`src/rtl/clock_pkg.sv`:
```
// rtl/clock_pkg.sv - shared constants and helpers for the clock display path
package clock_pkg;

    localparam int NUM_DIGITS = 6;
    localparam int BCD_W      = 4;

    localparam logic [NUM_DIGITS-1:0] AN_OFF = 6'b111111;

    function automatic logic bcd_valid(input logic [BCD_W-1:0] nibble);
        return nibble <= 4'd9;
    endfunction

endpackage

```
`src/rtl/tick_gen.sv`:
```
// rtl/tick_gen.sv - free-running divide-by-DIV counter with one-clock tick
module tick_gen #(
    parameter int DIV = 10
) (
    input  logic clk,
    input  logic rst_n,
    output logic tick_o
);

    localparam int CW = (DIV > 1) ? $clog2(DIV) : 1;

    logic [CW-1:0] cnt;

    always_ff @(posedge clk or negedge rst_n) begin
        if (!rst_n) begin
            cnt <= '0;
        end else if (tick_o) begin
            cnt <= '0;
        end else begin
            cnt <= cnt + 1'b1;
        end
    end

    assign tick_o = (cnt == CW'(DIV - 1));

endmodule

```
`src/rtl/display_scan_mux.sv`:
```
// rtl/display_scan_mux.sv - six-digit BCD scan multiplexer with blink, DP, blanking and anode guard
module display_scan_mux
    import clock_pkg::*;
#(
    parameter int CLK_HZ   = 100000000,
    parameter int SCAN_HZ  = 1000,
    parameter int BLINK_HZ = 2,
    parameter int GUARD    = 2
) (
    input  logic                          clk,
    input  logic                          rst_n,
    input  logic [NUM_DIGITS*BCD_W-1:0]   digits_i,
    input  logic [NUM_DIGITS-1:0]         blink_mask_i,
    input  logic [NUM_DIGITS-1:0]         dp_mask_i,
    input  logic                          lz_blank_i,
    output logic [BCD_W-1:0]              num_o,
    output logic                          blank_o,
    output logic [NUM_DIGITS-1:0]         an_o,
    output logic                          dp_o
);

    localparam int DIV  = CLK_HZ / SCAN_HZ;
    localparam int HALF = CLK_HZ / (2 * BLINK_HZ);
    localparam int IW   = $clog2(NUM_DIGITS);
    localparam int GW   = (GUARD > 0) ? $clog2(GUARD + 1) : 1;

    logic                  scan_tick;
    logic                  blink_tick;
    logic [IW-1:0]         idx;
    logic [GW-1:0]         guard;
    logic                  blink_phase;

    logic [BCD_W-1:0]      nib;
    logic                  blank_next;
    logic [NUM_DIGITS-1:0] an_next;
    logic                  dp_next;

    tick_gen #(.DIV(DIV)) u_scan_tick (
        .clk    (clk),
        .rst_n  (rst_n),
        .tick_o (scan_tick)
    );

    tick_gen #(.DIV(HALF)) u_blink_tick (
        .clk    (clk),
        .rst_n  (rst_n),
        .tick_o (blink_tick)
    );

    always_ff @(posedge clk or negedge rst_n) begin
        if (!rst_n) begin
            idx         <= '0;
            guard       <= '0;
            blink_phase <= 1'b0;
        end else begin
            if (scan_tick) begin
                idx   <= (idx == IW'(NUM_DIGITS - 1)) ? '0 : idx + 1'b1;
                guard <= GW'(GUARD);
            end else if (guard != '0) begin
                guard <= guard - 1'b1;
            end
            if (blink_tick) begin
                blink_phase <= ~blink_phase;
            end
        end
    end

    // Blanking only gates segments; the anode still fires so every digit gets equal on-time.
    always_comb begin
        nib        = digits_i[BCD_W*idx +: BCD_W];
        blank_next = !bcd_valid(nib)
                   || (blink_mask_i[idx] && blink_phase)
                   || ((idx == IW'(NUM_DIGITS - 1)) && lz_blank_i && (nib == '0));
        an_next    = (guard != '0) ? AN_OFF : ~(NUM_DIGITS'(1) << idx);
        dp_next    = ~(dp_mask_i[idx] & ~blank_next);
    end

    always_ff @(posedge clk or negedge rst_n) begin
        if (!rst_n) begin
            num_o   <= '0;
            blank_o <= 1'b1;
            an_o    <= AN_OFF;
            dp_o    <= 1'b1;
        end else begin
            num_o   <= nib;
            blank_o <= blank_next;
            an_o    <= an_next;
            dp_o    <= dp_next;
        end
    end

endmodule
```
`config.mk`:
```
export PLATFORM = ihp-sg13g2
export DESIGN_NAME = display_scan_mux
export DESIGN_NICKNAME = d
export VERILOG_FILES = /design/src/rtl/clock_pkg.sv /design/src/rtl/tick_gen.sv /design/src/rtl/display_scan_mux.sv
export SDC_FILE = /design/constraint.sdc
export NUM_CORES = 1
export LEC_CHECK = 0
export ABC_AREA = 0
export BUFFER_PORTS_ARGS = -buffer_cell sg13g2_buf_2
export CAP_MARGIN = 15
export CORE_MARGIN = 25
export CORE_UTILIZATION = 56
export CTS_BUF_LIST = sg13g2_buf_8
export DETAILED_ROUTE_END_ITERATION = 6
export PLACE_DENSITY = 0.85
export SKIP_CTS_REPAIR_TIMING = 1
export SLEW_MARGIN = 10
export SYNTH_ARGS = -nofsm -noshare
export SYNTH_HDL_FRONTEND = slang
export SYNTH_SLANG_ARGS = --single-unit
```
`constraint.sdc`:
```
create_clock -name clk -period 1.58 [get_ports clk]
set_input_delay 0.158 -clock clk [delete_from_list [all_inputs] [get_ports clk]]
set_output_delay 0.158 -clock clk [all_outputs]
set_load 0.01 [all_outputs]
```
==> out/qor.csv, run 1 <==
metric;value;unit
run status;complete, but fails checks;
violated checks;fanout limit;
Synth cell types;33;
area taken by multi-input logic gates;2200;µm²
worst vdd ir;3400;µV
CP Launch Type;register;
Post-Syn Nets;340;
post-layout min period;1370;ps
Slew HR;87.7;%
I/O pin cnt;51;
share of the synthesized area in the top cell type;54.6;%
Worst EP required;1690;ps
Avg Inst Size Synth;17.9;µm²
Critical Path AT;1470;ps
initial DRC count;122;
min-delay src;digits_i[20];
complex-gate fraction of the synthesized area;5.55;%
actual slew at the worst max-slew pin;308;ps
row count;25;
largest family of logic cells by synthesized area;simple AND/OR/NAND/NOR gates;
Hold EP;num_o[0];
worst setup path category;register to register;
Clk pwr share;36.1;%
Fmax achieved;733;MHz
Pleak;220;nW
DRC;0;
worst skew pair latency;220;ps
CTS tree;done;
CP top delay family;simple AND/OR/NAND/NOR gates;
Metal3 WL;3320;µm
Yosys reg bits;60;
RSZ-0062 raised after global routing;no;
HPWL after DPL;7020;µm
CP Buf/Inv Count;1;
pins over their slew limit;0;
XOR/XNOR share of the synthesized area;10.8;%
total number of vias;2236;
worst min path class;input port to register;
die width;148;µm
Layout Nets;420;
clk root buf;buf_8;
pwr dens;526;nW/µm²
Final Hold Viols;0;
Seq/Total Area, Yosys;54.6;%
H-tree depth;4;
Design Area, Final;6330;µm²
internal cell power;2.87;mW
clk slew on worst S/H paths;30;ps
first-pass GRT wire length;14600;µm
Metal2 Wirelength;5290;µm
fillers;427;
crit-path max cell delay;280;ps
TritonCTS Sinks;60;
Initial Util;58.5;%
Vias/cell;5.84;
routed length on Metal4;254;µm
WHS Path Cells;3;
crit path launch;u_scan_tick.cnt[0];
Flop pwr share;61.3;%
Yosys top cell by area;dfrbpq_1;
core area;9210;µm²
Worst setup EP type;register;
clk buf depth;2;
crit path max-delay cell type;nand4_1;
largest net degree at the start of global routing;17;
TAP cells;0;
# port buffers;50;
Setup violations, final;0;
Power Total;3.32;mW
mapped cell area;5390;µm²
Overflow after GRT;0;
ant diodes;0;
post-DR wirelength/cell;23.1;µm
R2R cell count;6;
fraction of layout cells with a size suffix above 1;19.1;%
Non-Filler Instances;383;
final worst-path setup slack;215;ps
Synth area leaders;dfrbpq_1, xnor2_1, xor2_1;
Antenna Nets Post-Route;0;
CP Cell Sequence;nand4_1 > nor2_2 > and4_1 > buf_1 > nor2_1 > mux2_1;
Layout area overhead;17.4;%
final WL;8860;µm
Net Sw Frac;13.8;%
initial antenna violation count;0;
clk_skew;3.92;ps
FF-to-FF End;u_scan_tick.cnt[16];
simple-gate share of the synthesized area;22.0;%
CTS Buf Count;17;
DIE AREA;21900;µm²
reg2reg start;u_scan_tick.cnt[0];
max-fanout violation count;1;
Register Area;2940;µm²
final worst path period share;86.4;%
Logic pwr share;2.6;%
setup_tns;0;ps
Final Util;68.7;%
post-synthesis mux area share;2.39;%
dpl cell area;5900;µm²
Chip Height;148;µm
DRT Pass-1 Iters;4;
R2R Setup Slk;210;ps
crit path max fanout;6;
Post-Place Cells;362;
post-synthesis cell count;301;
switching power;0.457;mW
pre-CTS setup slack;216;ps
gr usage total;6.00;%
yosys warns;1;
Max-Cap Viols;0;
WHS;128;ps
GP Congestion;0.499;
vias in the first global route;2403;
sequential cells by signal, indices dropped and copies added (netlist names):
register and count:
blink_phase 1, u_scan_tick.cnt 17, idx 3, dp_o 1, u_blink_tick.cnt 25, guard 2
num_o 4, blank_o 1, an_o 6
cell type report:
cell class	instances	share of cell area (%)
Clock buffer	17	6.34
Multi-Input combinational cell	202	34.7
Clock inverter	4	0.344
Timing Repair Buffer	72	9.72
Inverter	28	2.41
Sequential cell	60	46.5
cell usage after synthesis:
library cell	count
dfrbpq_1	60
inv_1	28
xnor2_1	27
nand2_1	22
nor2_1	22
o21ai_1	17
xor2_1	13
nor3_1	12
nor4_1	11
and2_1	9
nand3_1	9
nand4_1	7
nor2b_1	7
or2_1	7
buf_1	6
and3_1	5
mux2_1	5
a21o_1	4
a21oi_1	4
a22oi_1	4
buf_2	3
nand2b_1	3
or3_1	3
and4_1	2
buf_4	2
nor4_2	2
a221oi_1	1
and4_2	1
mux4_1	1
nand3b_1	1
nor2_2	1
nor3_2	1
or4_1	1
cells by family after synthesis:
family	after synthesis
compound gates	30
xor+xnor	40
buf+inv	39
flops	60
mux	6
simple gates	126
worst register-to-register path, stage by stage (launching register included):
cell	delay, ps
dfrbpq_1	220
nand4_1	280
nor2_2	170
and4_1	260
buf_1	160
nor2_1	50
mux2_1	110
how the worst max path moves through the flow:
stage                            to  cells past startpoint  slack, ps
6_report        u_scan_tick.cnt[16]                      6        210
3_5_place_dp    u_scan_tick.cnt[16]                      6        220
3_3_place_gp    u_scan_tick.cnt[16]                      5        280
4_1_cts         u_scan_tick.cnt[16]                      6        200
2_1_floorplan  u_blink_tick.cnt[24]                      6        360
5_1_grt         u_scan_tick.cnt[16]                      6         40
cell usage in the layout, fill, tap and decap left out, drive strengths merged:
cell type	count
nand3	9
a22oi	4
a221oi	1
nor2	23
a21o	4
nand2b	3
mux4	1
mux2	5
dfrbpq	60
buf	89
and4	3
or2	7
nand3b	1
and3	5
xnor2	27
a21oi	4
nor3	13
o21ai	17
or4	1
and2	9
nor2b	7
or3	3
nor4	13
xor2	13
nand4	7
nand2	22
inv	32
power groups by stage:
stage	Sequential [mW]	Clock, mW	Combinational, mW
2_1_floorplan	2.06	0	0.0203
5_1_grt	2.04	1.29	0.0949
3_5_place_dp	2.05	0	0.0859
6_report	2.04	1.20	0.0853
4_1_cts	2.04	1.22	0.0861
3_3_place_gp	2.05	0	0.0836
metal layers:
| layer | global-route usage [%] | up-vias | part of all wire [%] |
|---|---|---|---|
| Metal5 | 0 | - | 0 |
| Metal4 | 0.274 | 0 | 2.9 |
| Metal3 | 8.39 | 45 | 37 |
| Metal2 | 16.3 | 973 | 60 |
| Metal1 | - | 1218 | - |
No activity file was read; power rests on OpenSTA's default activity.
==> inputs of run 2 (changes only) <==
--- a/config.mk
+++ b/config.mk
@@ -8,11 +8,13 @@
 export ABC_AREA = 0
 export BUFFER_PORTS_ARGS = -buffer_cell sg13g2_buf_2
 export CAP_MARGIN = 15
+export CELL_PAD_IN_SITES_DETAIL_PLACEMENT = 1
+export CELL_PAD_IN_SITES_GLOBAL_PLACEMENT = 1
 export CORE_MARGIN = 25
-export CORE_UTILIZATION = 56
+export CORE_UTILIZATION = 30
 export CTS_BUF_LIST = sg13g2_buf_8
 export DETAILED_ROUTE_END_ITERATION = 6
-export PLACE_DENSITY = 0.85
+export PLACE_DENSITY = 0.61
 export SKIP_CTS_REPAIR_TIMING = 1
 export SLEW_MARGIN = 10
 export SYNTH_ARGS = -nofsm -noshare
==> run 2 against run 1 <==
The flow still finishes with violations (fanout limit). Setup slack better by 69 ps. Sequential power about the same. Wire length up 17%. Power up 0.52%. First-iteration DRC count down 3.3%. Hold slack better by 0.95 ps. Design area up 0.63%. Count of clock-buffer cells in the layout unchanged. Core utilization down 33 points. Sequential share of layout area down 0.29 points. Clock power about the same. Critical path depth up 1. Largest power group unchanged.
==> out/qor.csv, run 2 (synthesis gave the netlist of run 1 again) <==
metric;value;unit;change
run status;complete, but fails checks;;
violated checks;fanout limit;;
Chip Height;184;µm;+24%
CP Launch Type;register;;
Non-Filler Instances;387;;+1.0%
Post-Place Cells;366;;+1.1%
GP Congestion;0.483;;-3.3%
Metal2 Wirelength;5780;µm;+9.4%
pre-CTS setup slack;268;ps;+52.0 ps
most frequent cells in the layout;dfrbpq_1, buf_2, inv_1;;
CP dominant cell by count;o21ai_1;;
TAP cells;0;;unchanged
total number of vias;2270;;+1.5%
DIE AREA;33900;µm²;+54%
# port buffers;50;;unchanged
DRT Pass-1 Iters;4;;unchanged
actual slew at the worst max-slew pin;319;ps;+10.9 ps
top flop regs;u_blink_tick.cnt (25), u_scan_tick.cnt (17), an_o (6);;
max-fanout violation count;1;;unchanged
final worst-path setup slack;284;ps;+69.1 ps
crit-path max cell delay;240;ps;-40 ps
Final Hold Viols;0;;unchanged
Setup violations, final;0;;unchanged
Worst setup EP type;register;;
pwr dens;525;nW/µm²;-0.11%
CTS Buf Count;17;;unchanged
initial antenna violation count;0;;unchanged
post-layout min period;1300;ps;-69.1 ps
TritonCTS Sinks;60;;unchanged
Worst EP required;1650;ps;-40 ps
CP Cell Sequence;buf_4 > buf_1 > mux4_1 > and2_1 > o21ai_1 > o21ai_1 > a221oi_1;;
gr usage total;4.41;%;-1.6 points
DRC;0;;unchanged
CP top delay family;buffers and inverters;;
Register Area;2940;µm²;unchanged
most common library cell in the layout ignoring fill and taps;dfrbpq_1;;
final WL;10400;µm;+17%
Fmax achieved;772;MHz;+5.3%
I/O pin cnt;51;;unchanged
die width;184;µm;+24%
vias in the first global route;2585;;+7.6%
crit path max fanout;8;;+2
Layout area overhead;18.2;%;
routed length on Metal4;96;µm;-62%
row count;35;;+40%
Pleak;699;nW;+220%
max reg flops;25;;unchanged
Critical Path AT;1370;ps;-100 ps
worst min path class;input port to register;;
Biggest register;u_blink_tick.cnt;;
worst setup path category;register to register;;
worst skew pair latency;220;ps;about the same
WHS;129;ps;+0.949 ps
final worst path period share;82.0;%;-4.4 points
CTS tree;done;;
core area;17700;µm²;+92%
RSZ-0062 raised after global routing;no;;
HPWL after DPL;8280;µm;+18%
Max-Cap Viols;0;;unchanged
initial DRC count;118;;-3.3%
clk slew on worst S/H paths;30;ps;about the same
post-DR wirelength/cell;26.8;µm;+16%
fillers;1270;;+200%
Layout Nets;424;;+0.95%
fraction of layout cells with a size suffix above 1;19.6;%;+0.58 points
ant diodes;0;;unchanged
CP Buf/Inv Count;2;;+1
setup_tns;0;ps;unchanged
clk root buf;buf_8;;
area taken by multi-input logic gates;2200;µm²;unchanged
crit path max-delay cell type;dfrbpq_1;;
Antenna Nets Post-Route;0;;unchanged
H-tree depth;4;;unchanged
Metal3 WL;4490;µm;+35%
largest net degree at the start of global routing;17;;unchanged
pins over their slew limit;0;;unchanged
Overflow after GRT;0;;unchanged
Initial Util;30.5;%;-28 points
Top Metal Used;Metal4;;
Vias/cell;5.87;;+0.47%
worst vdd ir;6570;µV;+93%
clk buf depth;2;;unchanged
clk_skew;7.28;ps;+3.36 ps
first-pass GRT wire length;16800;µm;+15%
Slew HR;87.3;%;-0.44 points
run 2: tightest hold or removal path, delay by kind of cell:
kind            cells  cell delay, ps
buf+inv             2              90
compound gates      1              60
run 2: layer usage:
layer   global-route usage (%)  up-vias
Metal1                       -     1229
Metal4                       0        0
Metal5                       0        -
Metal3                    7.14        6
Metal2                    10.9     1035
run 2: power breakdown:
part | internal [mW] | switching (mW)
Sequential | 2.04 | 0.00160
Combinational | 0.0441 | 0.0446
Clock | 0.787 | 0.427
Total | 2.87 | 0.473
run 2: worst paths after layout:
path                                    from              endpoint  slack (ps)  cells after the start
worst max-delay path                  idx[0]                  dp_o         280                      7
worst min-delay path            digits_i[20]              num_o[0]         130                      3
worst max register to register        idx[0]                  dp_o         280                      7
worst min register to register      guard[0]              guard[0]         270                      1
max in group asynchronous              rst_n  u_blink_tick.cnt[23]         900                      3
min in group asynchronous              rst_n   u_scan_tick.cnt[16]         170                      1
run 2: metrics by stage:
stage          utilization, %  power (mW)  cell area (µm²)
3_3_place_gp             33.7        2.14             5940
6_report                 36.1        3.34             6360
5_1_grt                  36.1        3.45             6360
3_5_place_dp             33.7        2.15             5940
4_1_cts                  36.1        3.37             6360
2_1_floorplan               -        2.08             5390
run 2: cell type report:
cell class / instances / share of cell area, %
clock buffer: 17 / 6.30
inverter: 28 / 2.39
multi-input combinational: 202 / 34.5
clock inverter: 4 / 0.342
timing repair buffer: 76 / 10.3
sequential: 60 / 46.2
